===== config.mk =====
export PLATFORM = asap7
export DESIGN_NAME = inst_fetch_queue_flat
export DESIGN_NICKNAME = d
export VERILOG_FILES = /design/src/rtl/inst_fetch_queue_if.sv /design/src/rtl/inst_fetch_queue.sv /design/src/flat_wrapper.sv
export SDC_FILE = /design/constraint.sdc
export NUM_CORES = 1
export LEC_CHECK = 0
export CAP_MARGIN = 30
export CORE_ASPECT_RATIO = 0.5
export CORE_MARGIN = 1.2
export CORE_UTILIZATION = 45
export CORNER = TC
export CTS_BUF_LIST = BUFx2_ASAP7_75t_R BUFx4_ASAP7_75t_R BUFx8_ASAP7_75t_R
export DETAILED_ROUTE_END_ITERATION = 12
export DONT_BUFFER_PORTS = 1
export PLACE_DENSITY = 0.61
export SLEW_MARGIN = 10
export SYNTH_ARGS = -nofsm -noshare
export SYNTH_HDL_FRONTEND = slang
export SYNTH_SLANG_ARGS = --single-unit

===== constraint.sdc =====
# times in ps, capacitances in fF
create_clock -name CLK -period 440 [get_ports CLK]
set_input_delay 66 -clock CLK [delete_from_list [all_inputs] [get_ports CLK]]
set_output_delay 66 -clock CLK [all_outputs]
set_load 10 [all_outputs]

===== src/rtl/inst_fetch_queue_if.sv =====
// Bundle of the fetch queue's bus-facing signals: redirect request from
// execute, the AHB-Lite instruction bus, and the decode handshake.
// master = fetch queue side, slave = bus/decode/execute side.
interface inst_fetch_queue_if #(
  parameter int XLEN  = 32,
  parameter int DEPTH = 4
);
  localparam int CW = $clog2(DEPTH) + 1;

  logic            redirect;
  logic [XLEN-1:0] redirect_pc;
  logic [XLEN-1:0] HADDR;
  logic [1:0]      HTRANS;
  logic            HREADY;
  logic [XLEN-1:0] HRDATA;
  logic            out_valid;
  logic            out_ready;
  logic [XLEN-1:0] out_inst;
  logic [XLEN-1:0] out_pc;
  logic [CW-1:0]   count;

  modport master (
    input  redirect, redirect_pc, HREADY, HRDATA, out_ready,
    output HADDR, HTRANS, out_valid, out_inst, out_pc, count
  );

  modport slave (
    output redirect, redirect_pc, HREADY, HRDATA, out_ready,
    input  HADDR, HTRANS, out_valid, out_inst, out_pc, count
  );
endinterface


===== src/rtl/inst_fetch_queue.sv =====
// inst_fetch_queue: pipelined AHB-Lite word fetcher feeding a DEPTH-entry FIFO
// towards decode, with flush/redirect from execute.
// Optional early redirect on JAL: define INST_FETCH_JAL_PREDICT_EN.
module inst_fetch_queue #(
  parameter int              XLEN     = 32,
  parameter int              DEPTH    = 4,
  parameter logic [XLEN-1:0] RESET_PC = '0
) (
  input logic                CLK,
  input logic                reset,
  inst_fetch_queue_if.master bus
);
  localparam int PW = $clog2(DEPTH);
  localparam int CW = $clog2(DEPTH) + 1;
  localparam logic [1:0] HT_IDLE   = 2'b00;
  localparam logic [1:0] HT_NONSEQ = 2'b10;

  logic [XLEN-1:0] fetch_pc_q, fetch_pc_d;
  // Address phase driven but stalled by HREADY=0 (held stable on the bus)
  logic            ap_q, ap_d, ap_kill_q, ap_kill_d;
  logic [XLEN-1:0] ap_addr_q, ap_addr_d;
  // Address accepted, read data still to come
  logic            dp_q, dp_d, dp_kill_q, dp_kill_d;
  logic [XLEN-1:0] dp_addr_q, dp_addr_d;
  logic [PW-1:0]   wr_ptr_q, wr_ptr_d, rd_ptr_q, rd_ptr_d;
  logic [CW-1:0]   count_q, count_d;

  logic [XLEN-1:0] inst_mem [DEPTH];
  logic [XLEN-1:0] pc_mem   [DEPTH];

  logic [CW:0]     occupancy;
  logic            issue_ok, addr_valid, addr_accept, data_done;
  logic            push, pop, out_valid, jal_hit;
  logic [XLEN-1:0] haddr, jal_target;

  assign out_valid = (count_q != '0);

  // Bus control, handshakes and next-state for the fetch and FIFO registers
  always_comb begin
    occupancy   = {1'b0, count_q} + (CW+1)'(dp_q) + (CW+1)'(ap_q);
    issue_ok    = occupancy < (CW+1)'(DEPTH);
    // A stalled address phase must stay on the bus even if a push since
    // then has filled the budget; during reset nothing is issued.
    addr_valid  = reset && (ap_q || issue_ok);
    haddr       = ap_q ? ap_addr_q : fetch_pc_q;
    addr_accept = addr_valid && bus.HREADY;
    data_done   = dp_q && bus.HREADY;
    push        = data_done && !dp_kill_q && !bus.redirect;
    pop         = out_valid && bus.out_ready && !bus.redirect;

`ifdef INST_FETCH_JAL_PREDICT_EN
    jal_hit    = data_done && !dp_kill_q && (bus.HRDATA[6:0] == 7'b1101111);
    jal_target = dp_addr_q + {{(XLEN-20){bus.HRDATA[31]}}, bus.HRDATA[19:12],
                              bus.HRDATA[20], bus.HRDATA[30:21], 1'b0};
`else
    jal_hit    = 1'b0;
    jal_target = '0;
`endif

    fetch_pc_d = fetch_pc_q;
    ap_d       = ap_q;
    ap_kill_d  = ap_kill_q;
    ap_addr_d  = ap_addr_q;
    dp_d       = dp_q;
    dp_kill_d  = dp_kill_q;
    dp_addr_d  = dp_addr_q;

    // Freshly driven address phase stalled: remember it so it stays put
    if (addr_valid && !bus.HREADY && !ap_q) begin
      ap_d      = 1'b1;
      ap_addr_d = haddr;
      ap_kill_d = 1'b0;
    end

    // HREADY=1 retires the data phase and accepts the address phase together
    if (bus.HREADY) begin
      dp_d      = addr_accept;
      ap_d      = 1'b0;
      ap_kill_d = 1'b0;
      if (addr_accept) begin
        dp_addr_d = haddr;
        dp_kill_d = ap_q && ap_kill_q;
        // A killed stalled phase was not fetched from fetch_pc, so no advance
        if (!(ap_q && ap_kill_q)) begin
          fetch_pc_d = fetch_pc_q + XLEN'(4);
        end
      end
    end

    // Early JAL redirect: the request accepted on this edge is younger
    if (jal_hit) begin
      fetch_pc_d = jal_target;
      dp_kill_d  = 1'b1;
    end

    // External redirect overrides everything: kill all in-flight requests
    if (bus.redirect) begin
      fetch_pc_d = bus.redirect_pc & ~XLEN'(3);
      dp_kill_d  = 1'b1;
      ap_kill_d  = 1'b1;
    end

    wr_ptr_d = wr_ptr_q;
    rd_ptr_d = rd_ptr_q;
    count_d  = count_q;
    if (bus.redirect) begin
      wr_ptr_d = '0;
      rd_ptr_d = '0;
      count_d  = '0;
    end else begin
      if (push) wr_ptr_d = wr_ptr_q + PW'(1);
      if (pop)  rd_ptr_d = rd_ptr_q + PW'(1);
      if (push && !pop) count_d = count_q + CW'(1);
      if (!push && pop) count_d = count_q - CW'(1);
    end
  end

  // State registers; reset abandons any transfer in flight
  always_ff @(posedge CLK or negedge reset) begin
    if (!reset) begin
      fetch_pc_q <= RESET_PC;
      ap_q       <= 1'b0;
      ap_kill_q  <= 1'b0;
      ap_addr_q  <= '0;
      dp_q       <= 1'b0;
      dp_kill_q  <= 1'b0;
      dp_addr_q  <= '0;
      wr_ptr_q   <= '0;
      rd_ptr_q   <= '0;
      count_q    <= '0;
    end else begin
      fetch_pc_q <= fetch_pc_d;
      ap_q       <= ap_d;
      ap_kill_q  <= ap_kill_d;
      ap_addr_q  <= ap_addr_d;
      dp_q       <= dp_d;
      dp_kill_q  <= dp_kill_d;
      dp_addr_q  <= dp_addr_d;
      wr_ptr_q   <= wr_ptr_d;
      rd_ptr_q   <= rd_ptr_d;
      count_q    <= count_d;
    end
  end

  // FIFO storage write: returned word plus the address it was fetched from
  always_ff @(posedge CLK) begin
    if (push) begin
      inst_mem[wr_ptr_q] <= bus.HRDATA;
      pc_mem[wr_ptr_q]   <= dp_addr_q;
    end
  end

  assign bus.HADDR     = haddr;
  assign bus.HTRANS    = addr_valid ? HT_NONSEQ : HT_IDLE;
  assign bus.out_valid = out_valid;
  assign bus.out_inst  = out_valid ? inst_mem[rd_ptr_q] : '0;
  assign bus.out_pc    = out_valid ? pc_mem[rd_ptr_q] : '0;
  assign bus.count     = count_q;
endmodule


===== src/flat_wrapper.sv =====
// flat-port wrapper written by rule: the top's interface ports become plain ports
module inst_fetch_queue_flat 
#(
  parameter int              XLEN     = 32,
  parameter int              DEPTH    = 4,
  parameter logic [XLEN-1:0] RESET_PC = '0
)
  (CLK, reset, bus_redirect, bus_redirect_pc, bus_HREADY, bus_HRDATA, bus_out_ready, bus_HADDR, bus_HTRANS, bus_out_valid, bus_out_inst, bus_out_pc, bus_count);
  inst_fetch_queue_if #(.XLEN(XLEN), .DEPTH(DEPTH)) bus_i ();
  input logic CLK;
  input logic reset;
  input wire logic [$bits(bus_i.redirect)-1:0] bus_redirect;
  input wire logic [$bits(bus_i.redirect_pc)-1:0] bus_redirect_pc;
  input wire logic [$bits(bus_i.HREADY)-1:0] bus_HREADY;
  input wire logic [$bits(bus_i.HRDATA)-1:0] bus_HRDATA;
  input wire logic [$bits(bus_i.out_ready)-1:0] bus_out_ready;
  output wire logic [$bits(bus_i.HADDR)-1:0] bus_HADDR;
  output wire logic [$bits(bus_i.HTRANS)-1:0] bus_HTRANS;
  output wire logic [$bits(bus_i.out_valid)-1:0] bus_out_valid;
  output wire logic [$bits(bus_i.out_inst)-1:0] bus_out_inst;
  output wire logic [$bits(bus_i.out_pc)-1:0] bus_out_pc;
  output wire logic [$bits(bus_i.count)-1:0] bus_count;
  assign bus_i.redirect = bus_redirect;
  assign bus_i.redirect_pc = bus_redirect_pc;
  assign bus_i.HREADY = bus_HREADY;
  assign bus_i.HRDATA = bus_HRDATA;
  assign bus_i.out_ready = bus_out_ready;
  assign bus_HADDR = bus_i.HADDR;
  assign bus_HTRANS = bus_i.HTRANS;
  assign bus_out_valid = bus_i.out_valid;
  assign bus_out_inst = bus_i.out_inst;
  assign bus_out_pc = bus_i.out_pc;
  assign bus_count = bus_i.count;
  inst_fetch_queue #(.XLEN(XLEN), .DEPTH(DEPTH), .RESET_PC(RESET_PC)) u_core (.CLK(CLK), .reset(reset), .bus(bus_i));
endmodule

==> impl_results.md, run 1 <==
- Total die area: 679 um2
- Pre-CTS worst setup slack: 47.2 ps
- Worst clock skew: 4.93 ps
- First-iteration detailed-routing DRC count: 402
- Number of I/O port buffers: 0
- Core Footprint: 547 um2
- Final setup violating endpoints: 0
- Hold path startpoint: bus_HRDATA[20]
- Lkg Pwr: 0.241 uW
- Adder-cell area share of the yosys netlist: 0.0820%
- Outcome: completed
- Power consumption: 2700 uW
- Worst setup SP type: flip-flop
- Share of the synthesized area in compound gates (AO/OA/AOI/OAI): 25.3%
- # nets final: 2056
- First-pass GRT wire length: 7670 um
- Setup repair after global routing missed its margin: no
- Wire per inst: 2.34 um
- Clock buffers created by TritonCTS: 41
- Most used cells in the layout excluding fill and tap cells: DFFHQNx1, AO21x1, NAND2x1
- Cell-by-cell trace of the critical path: BUFx6f -> BUFx6f -> NAND2x1 -> OA211x2 -> OA21x2
- DR vias: 16.0k
- Count of distinct cell types in the synthesized netlist: 37
- Die span in x: 35.7 um
- Upper clock frequency limit: 2.30 GHz
- Max-slew violation total from the final report: 0
- M4 Wirelength: 353 um
- Endpoint class of the critical path: output pin
- Final hold vios: 0
- Antenna violation net count after detailed routing: 0
- Clock tree from TritonCTS: built
- Number of iterations in the first detailed-routing pass: 4
- Placed wire-length estimate: 3100 um
- Mapped cell area: 249 um2
- Most frequently used flop master after synthesis: DFFHQNx1
- Avg Vias per Cell: 7.40
- Cell count after synthesis: 1855
- Max-Slew Margin vs Limit: 38.4%
- GP Congestion: 0.531
- Asr flop ratio synth: 29.1%
- Xor/xnor cell area share of the yosys netlist: 0.902%
- Proportion of layout cells with a drive suffix above 1: 33.4%
- Register bit count reported by yosys: 361
- CP max-delay cell: DFFASRHQNx1
- Synthesis Warnings: 1
- Portion of synthesized cell area occupied by the leading cell type: 30.0%
- Via count of the first global-routing pass: 14.1k
- Crit share post-route: 98.7%
- CP max FO: 52
- Simple-gate share of the synthesized area: 20.9%
- Worst Max-Slew Pin Slew: 197 ps
- Buffer levels on the longest clock path: 3
- Power density over the cells: 10000 nW/um2
- Drt total wl: 5070 um
- Source-to-sink clock delay at the later pin of the worst-skew pair: 85 ps
- Vertical die dimension: 19.0 um
- Final Critical Period: 434 ps
- Cell at the root of the clock tree: BUFx8
- GRT Util Overall: 8.78%
- Class of the tightest hold or removal check: in2reg
- Routed wl M3: 2270 um
- Reg-to-reg startpoint: u_core.bus.count[1]
- Critical path launch point: u_core.rd_ptr_q[0]
- Max stage delay on crit path: 69 ps
- Clock tree sinks: 361
- Top cells by area in the synthesized netlist: DFFHQNx1, DFFASRHQNx1, AO21x1
- Max rail drop VDD: 3990 uV
- I/O pins: 171
- Fraction of the yosys area taken by sequential cells: 46.0%
- CP most frequent cell: BUFx6f
- Cell taking the most area after synthesis: DFFHQNx1
- Relative area change from synthesis to final layout: 8.13%
- Pin count of the biggest net entering global routing: 106
- Post-synthesis area per instance: 0.134 um2
- Number of remaining DRC errors: 0
- CTS H-tree lvls: 2
- Length of routed wiring on M2: 2250 um
- Main combinational cell family by area after synthesis: compound AO/OA/AOI/OAI gates
- Worst Path Arrival: 368 ps
- Worst EP required: 374 ps
- Initial core utilization: 45.5%
- Clock slew at the register clock pins of the worst setup and hold paths: 17 ps
- Total of max-cap violations: 0
- Final setup slack of the worst path: 5.81 ps
- Most frequent standard cell in the layout excluding fill and tap cells: DFFHQNx1
- Setup TNS: 0 ps
- Overflow left after global routing: 0
- Type of the setup path with the least slack: reg2out
- Final core utilization: 49.2%
- Diode insertion count for antenna repair: 0
- Num rows: 61
[per-stage QoR]
stage,area [um2],cells,hold WS (ps)
after global routing,269,2168,0.0121
after CTS,268,2159,0.0498
final,269,2168,6.01
after detailed placement,251,2002,47.9
after floorplan,253,1959,44.8
after global placement,251,2002,48.5
[worst paths after layout]
path	end	slack, ps	cells past startpoint
worst max-delay path	bus_out_inst[9]	6	5
worst min-delay path	u_core.inst_mem[0][20]	6	2
worst max register to register	u_core.fetch_pc_q[15]	78	7
worst min register to register	u_core.pc_mem[2][11]	53	1
max in group asynchronous	u_core.ap_addr_q[7]	366	2
min in group asynchronous	u_core.fetch_pc_q[22]	8	2
[sequential cells by signal, indices dropped and copies added, names as in the netlist]
signal and cells:
u_core.ap_kill_q 1, u_core.inst_mem 128, u_core.dp_addr_q 32, u_core.wr_ptr_q 2, u_core.ap_q 1, u_core.dp_q 1, u_core.fetch_pc_q 30, u_core.dp_kill_q 1
u_core.ap_addr_q 32, u_core.bus.count 3, u_core.pc_mem 128, u_core.rd_ptr_q 2
[Yosys cell counts, types with 9 or more instances]
cell type / number
AOI21x1: 94
NAND2x1: 202
OAI21x1: 9
NOR2x1: 136
OA211x2: 133
DFFASRHQNx1: 105
BUFx3: 11
OR3x1: 21
BUFx2: 129
AO21x1: 216
DFFHQNx1: 256
AND2x2: 175
AND3x1: 13
OA21x2: 138
INVx1: 143
OR4x1: 17
[routing by layer]
| metal | GRT usage (%) | part of all wire [%] | up-vias |
|---|---|---|---|
| M4 | 2.31 | 7.0 | 187 |
| M3 | 16.4 | 45 | 668 |
| M1 | - | - | 6313 |
| M6 | 0 | 0 | 0 |
| M7 | 0 | 0 | - |
| M2 | 22.3 | 44 | 8878 |
| M5 | 2.14 | 3.9 | 0 |
[timing repair]
item                                   in CTS  in global routing
gates cloned                                0                  0
setup buffers                               1                  3
hold buffers                               84                  6
setup endpoints to repair                  18                 29
endpoints found under the hold margin     269                  8
[critical path: cells and delay by family, from the launching register on]
| family | cells | cell delay (ps) |
|---|---|---|
| AO/OA/AOI/OAI | 2 | 75 |
| flip-flops | 1 | 69 |
| buffers and inverters | 2 | 66 |
| AND/OR/NAND/NOR | 1 | 33 |
[power breakdown]
| part | internal [uW] | switching (uW) |
|---|---|---|
| registers | 1110 | 129 |
| clock network | 466 | 351 |
| logic | 268 | 380 |
| total | 1840 | 860 |
[final cells by class]
| cell class | count | area, um2 |
|---|---|---|
| clock inverter | 6 | 0.394 |
| sequential | 361 | 114 |
| tap | 153 | 4.46 |
| multi-input combinational | 1205 | 117 |
| timing repair buffer | 126 | 10.7 |
| clock buffer | 66 | 10.7 |
| fill | 2892 | 278 |
| inverter | 145 | 6.40 |
| tie | 106 | 4.64 |
[logic make-up after synthesis]
family                   after synthesis
buffers and inverters                287
AND/OR/NAND/NOR                      585
adder cells (fa/ha/maj)                1
flip-flops                           361
AO/OA/AOI/OAI                        605
XOR/XNOR                              14
other                                  2
(Power assumes the default switching activity.)
==> run 2: changes to the inputs <==
==> constraint.sdc (replaced) <==
# times in ps, capacitances in fF
create_clock -name CLK -period 503 [get_ports CLK]
set_input_delay 75.45 -clock CLK [delete_from_list [all_inputs] [get_ports CLK]]
set_output_delay 75.45 -clock CLK [all_outputs]
set_load 10 [all_outputs]
==> run 2 against run 1 <==
Effect of this change: the flow now finishes with violations (hold timing); sequential share of layout area is 0.72 points higher; setup slack better by 18 ps; power is 15% lower; first-iteration DRC count is 14% lower; clock skew is 1.2 ps higher; via count hardly changed; cell count is 2.0% lower; die area stayed put; routed wire length is 1.1% higher; critical path type unchanged; critical endpoint is now bus_out_inst[15]; largest power group unchanged.
==> impl_results.md, run 2 (synthesized netlist as in run 1, its figures left out) <==
- Outcome: complete, but fails checks
- Violations in the final reports: hold timing
- Via count of the first global-routing pass: 14.2k
- Relative area change from synthesis to final layout: 6.33%
- Die span in x: 35.7 um
- Placed wire-length estimate: 3060 um
- Final core utilization: 48.4%
- Antenna violation net count after detailed routing: 0
- I/O pins: 171
- Logic pwr share: 24.1%
- First-pass GRT wire length: 7820 um
- Most frequent standard cell in the layout excluding fill and tap cells: DFFHQNx1
- Proportion of layout cells with a drive suffix above 1: 31.7%
- Class of the tightest hold or removal check: in2async
- Crit share post-route: 95.3%
- Worst setup SP type: flip-flop
- CTS H-tree lvls: 2
- Final setup violating endpoints: 0
- Worst Path Arrival: 404 ps
- Wire per inst: 2.41 um
- Max-slew violation total from the final report: 0
- Switching Fraction: 32.5%
- Clock slew at the register clock pins of the worst setup and hold paths: 16 ps
- Clock tree from TritonCTS: built
- NetSw: 748 uW
- CP max FO: 61
- Share of total power in sequential cells: 47.1%
- Source-to-sink clock delay at the later pin of the worst-skew pair: 85 ps
- # nets final: 2010
- Initial core utilization: 45.5%
- Drt total wl: 5130 um
- Diode insertion count for antenna repair: 0
- Setup repair after global routing missed its margin: no
- Worst-case register-to-register setup slack: 108 ps
- Int Pwr: 1550 uW
- Max rail drop VDD: 3120 uV
- Max-Slew Margin vs Limit: 0.385%
- GRT Util Overall: 8.94%
- Number of remaining DRC errors: 0
- Clock tree sinks: 361
- Worst Max-Slew Pin Slew: 319 ps
- Avg Vias per Cell: 7.55
- Cell at the root of the clock tree: BUFx8
- Lkg Pwr: 0.236 uW
- Setup TNS: 0 ps
- GP Congestion: 0.533
- Type of the setup path with the least slack: reg2out
- Clock buffers created by TritonCTS: 41
- Hold Worst Slack: -8.56 ps
- Endpoint class of the critical path: output pin
- First-iteration detailed-routing DRC count: 345
- Upper clock frequency limit: 2.09 GHz
- Core Footprint: 547 um2
- Pin count of the biggest net entering global routing: 106
- Final design area excluding fillers: 265 um2
- Total die area: 679 um2
- Vertical die dimension: 19.0 um
- Power share of the clock group: 28.8%
- Buffer levels on the longest clock path: 3
- DR vias: 16.0k
- Number of I/O port buffers: 0
- Overflow left after global routing: 0
- Total of max-cap violations: 0
- Worst EP required: 428 ps
- Number of iterations in the first detailed-routing pass: 4
- Num rows: 61
- Final Critical Period: 480 ps
- Worst clock skew: 6.17 ps
- Standard cell area after detailed placement: 250 um2
- Most used cells in the layout excluding fill and tap cells: DFFHQNx1, AO21x1, NAND2x1
- Leading registers by flop count: u_core.inst_mem (128), u_core.pc_mem (128)
- Power density over the cells: 8700 nW/um2
- Final hold vios: 4
## run 2: changes by cell type in the layout (fill, tap and decap cells not counted), sizes merged
| cell | delta |
|---|---|
| BUF | -51 |
| INV | +7 |
## run 2: final timing paths
path | end | start | depth (start not counted)
hold reg to reg | u_core.pc_mem[0][1] | u_core.pc_mem[0][1] | 1
hold / removal | u_core.fetch_pc_q[25] | reset | 1
max in group asynchronous | u_core.fetch_pc_q[27] | reset | 1
setup / recovery | bus_out_inst[15] | u_core.rd_ptr_q[0] | 5
min in group CLK | u_core.fetch_pc_q[16] | bus_redirect | 2
setup reg to reg | u_core.dp_addr_q[27] | u_core.ap_q | 6
## run 2: layer usage
layer	track usage [%]	part of all wire, %	wire (um)
M6	0	0	0
M2	22.8	45	2290
M5	1.91	3.6	183
M7	0	0	0
M3	16.8	45	2300
M4	2.38	7.0	358
## run 2: critical path, cell delays in order (launching register included)
cell and delay (ps):
DFFASRHQNx1 72, BUFx10 48, BUFx6f 43, NAND2x1 34, OA211x2 31, OA21x2 43
## run 2: what timing repair did
item | in CTS | in global routing
setup buffers | 0 | 0
endpoints found under the hold margin | 191 | 1
hold buffers | 52 | 1
## run 2: metrics by stage
| stage | setup slack (ps) | cells | power (uW) |
|---|---|---|---|
| finish | 23.4 | 2124 | 2300 |
| global route | 17.6 | 2124 | 2380 |
| CTS | 38.8 | 2123 | 2320 |
| detailed placement | 115 | 1997 | 1650 |
| global placement | 117 | 1997 | 1650 |
| floorplan | 163 | 1959 | 1610 |
## run 2: cell type report
| cell class | count | area, um2 |
|---|---|---|
| Clock buffer | 61 | 9.37 |
| Tap cell | 153 | 4.46 |
| Clock inverter | 13 | 0.802 |
| Multi-Input combinational cell | 1205 | 117 |
| Tie cell | 106 | 4.64 |
| Sequential cell | 361 | 114 |
| Fill cell | 2988 | 282 |
| Timing Repair Buffer | 80 | 7.20 |
| Inverter | 145 | 6.39 |
## run 2: power by group through the flow
stage                     Combinational, uW  Sequential [uW]  Clock, uW
after CTS                               559             1080        674
after floorplan                         514             1090          0
final                                   555             1080        663
after detailed placement                543             1110          0
after global routing                    579             1090        705
after global placement                  540             1110          0
==> run 3: changes to the inputs <==
--- a/config.mk
+++ b/config.mk
@@ -7,13 +7,13 @@
 export LEC_CHECK = 0
 export CAP_MARGIN = 30
 export CORE_ASPECT_RATIO = 0.5
-export CORE_MARGIN = 1.2
-export CORE_UTILIZATION = 45
+export CORE_UTILIZATION = 35
 export CORNER = TC
 export CTS_BUF_LIST = BUFx2_ASAP7_75t_R BUFx4_ASAP7_75t_R BUFx8_ASAP7_75t_R
 export DETAILED_ROUTE_END_ITERATION = 12
 export DONT_BUFFER_PORTS = 1
-export PLACE_DENSITY = 0.61
+export PLACE_DENSITY = 0.5
+export SETUP_SLACK_MARGIN = 20.0
 export SLEW_MARGIN = 10
 export SYNTH_ARGS = -nofsm -noshare
 export SYNTH_HDL_FRONTEND = slang
==> run 3 against run 2 <==
Effect of this change: the run ends with slew limit unresolved; fmax up 3.3%; clock power grew 6.6%; first-iteration DRC count grew 14%; power rose by 2.2%; setup slack improved by 15 ps; design area rose by 1.0%; clock skew is 0.74 ps lower; critical path depth down 2; routed wire length is 11% higher; critical path type unchanged; critical endpoint unchanged; largest power group unchanged.
==> impl_results.md, run 3 (synthesized netlist as in run 1, its figures left out) <==
- Outcome: complete, but fails checks
- Violations in the final reports: slew limit
- Crit share post-route: 92.3%
- Worst Path Arrival: 389 ps
- Antenna violation net count after detailed routing: 0
- Placed wire-length estimate: 3390 um
- Area taken by flip-flops and latches: 114 um2
- Drt total wl: 5690 um
- Die span in x: 39.7 um
- Critical path launch point: u_core.bus.count[0]
- Leading registers by flop count: u_core.inst_mem (128), u_core.pc_mem (128)
- GRT Util Overall: 8.21%
- Max-slew violation total from the final report: 21
- Worst reg-to-reg path cell count: 5
- Num rows: 69
- Setup repair after global routing missed its margin: yes
- Reg-to-reg startpoint: u_core.ap_q
- Number of remaining DRC errors: 0
- Cell at the root of the clock tree: BUFx8
- First-iteration detailed-routing DRC count: 393
- Worst Max-Slew Pin Slew: 336 ps
- Vertical die dimension: 20.9 um
- Hold path startpoint: bus_redirect_pc[7]
- Clock slew at the register clock pins of the worst setup and hold paths: 16 ps
- Clock buffers created by TritonCTS: 43
- Clock tree from TritonCTS: built
- CTS H-tree lvls: 2
- Final Critical Period: 464 ps
- Max rail drop VDD: 2070 uV
- NetSw: 759 uW
- Worst setup SP type: flip-flop
- Worst hold path depth: 2
- CP max FO: 65
- Most frequent standard cell in the layout excluding fill and tap cells: DFFHQNx1
- Final core utilization: 38.1%
- Wire per inst: 2.62 um
- Share of total power in sequential cells: 46.1%
- Most used cells in the layout excluding fill and tap cells: DFFHQNx1, AO21x1, NAND2x1
- I/O pins: 171
- DR vias: 16.1k
- Worst clock skew: 5.43 ps
- Worst-case register-to-register setup slack: 90 ps
- Buffer levels on the longest clock path: 3
- Proportion of layout cells with a drive suffix above 1: 32.6%
- Lkg Pwr: 0.238 uW
- Number of buffers inserted by post-CTS setup repair: 0
- Filler instances: 3512
- Type of the setup path with the least slack: reg2out
- Area of the multi-input gates: 117 um2
- Number of I/O port buffers: 0
- Reg-to-reg critical path endpoint: u_core.fetch_pc_q[25]
- Clock tree sinks: 361
- Final hold vios: 0
- Pin count of the biggest net entering global routing: 106
- Upper clock frequency limit: 2.15 GHz
- Via count of the first global-routing pass: 14.5k
- Max-Slew Margin vs Limit: -4.94%
- Number of iterations in the first detailed-routing pass: 4
- Switching Fraction: 32.3%
- Diode insertion count for antenna repair: 0
- Power density over the cells: 8800 nW/um2
- Setup TNS: 0 ps
- Total of max-cap violations: 0
- # nets final: 2034
- Overflow left after global routing: 0
- Total die area: 828 um2
- Final setup violating endpoints: 0
- Logic pwr share: 23.8%
- Endpoint class of the critical path: output pin
- Class of the tightest hold or removal check: in2reg
- Hold Worst Slack: 8.19 ps
- Source-to-sink clock delay at the later pin of the worst-skew pair: 87 ps
- Worst EP required: 428 ps
- End of the worst hold path: u_core.fetch_pc_q[7]
- GP Congestion: 0.547
- Relative area change from synthesis to final layout: 7.44%
- First-pass GRT wire length: 8510 um
- Core Footprint: 701 um2
- Initial core utilization: 35.5%
- Power share of the clock group: 30.0%
- Int Pwr: 1590 uW
- Avg Vias per Cell: 7.44
[run 3: cell types whose count changed in the layout (fill, tap and decap cells not counted), moves of 2 or more]
cell / change
BUFx8: +5
BUFx6f: +2
BUFx2: +19
BUFx10: -3
INVx2: -4
BUFx3: +6
[run 3: worst max-delay path by stage]
stage,slack [ps],end
final,39,bus_out_inst[15]
after global routing,20,bus_HADDR[30]
after CTS,30,bus_HADDR[29]
after detailed placement,73,u_core.fetch_pc_q[25]
after global placement,74,u_core.fetch_pc_q[25]
after floorplan,163,bus_out_inst[22]
[run 3: metal layers]
metal / vias to the layer above / track usage [%] / routed length, um
M1: 6271 / - / -
M2: 9019 / 21.3 / 2670
M3: 623 / 14.8 / 2460
M4: 207 / 2.04 / 327
M5: 0 / 2.18 / 227
M6: 0 / 0 / 0
M7: - / 0 / 0
[run 3: cell type report]
class                      count  area share [%]
clock buffer                  69            3.93
clock inverter                 7           0.153
inverter                     145            2.39
multi-input combinational   1205            43.9
sequential                   361            42.8
tap                          173            1.89
tie                          106            1.73
timing repair buffer         102            3.23
[run 3: what timing repair did]
item / CTS / global route
hold endpoints to repair: 202 / 25
setup endpoints to repair: 11 / 1
hold buffers: 64 / 6
[run 3: power groups by stage]
stage / clock network (uW) / logic, uW / registers (uW)
CTS: 722 / 565 / 1090
global route: 755 / 587 / 1090
finish: 707 / 560 / 1090
detailed placement: 0 / 547 / 1110
global placement: 0 / 544 / 1110
floorplan: 0 / 514 / 1090
[run 3: critical path, cell delays in order, from the launching register on]
cell and delay [ps]:
DFFASRHQNx1 89, NAND3x1 47, BUFx6f 50, OA21x2 65
[run 3: per-stage QoR]
step	instance area (um2)	std cells	total power, uW	setup slack (ps)
finish	267	2168	2350	38.7
global placement	251	2022	1650	74.4
detailed placement	251	2022	1660	72.8
CTS	267	2162	2370	30.1
global route	267	2168	2430	19.8
floorplan	253	1959	1610	163
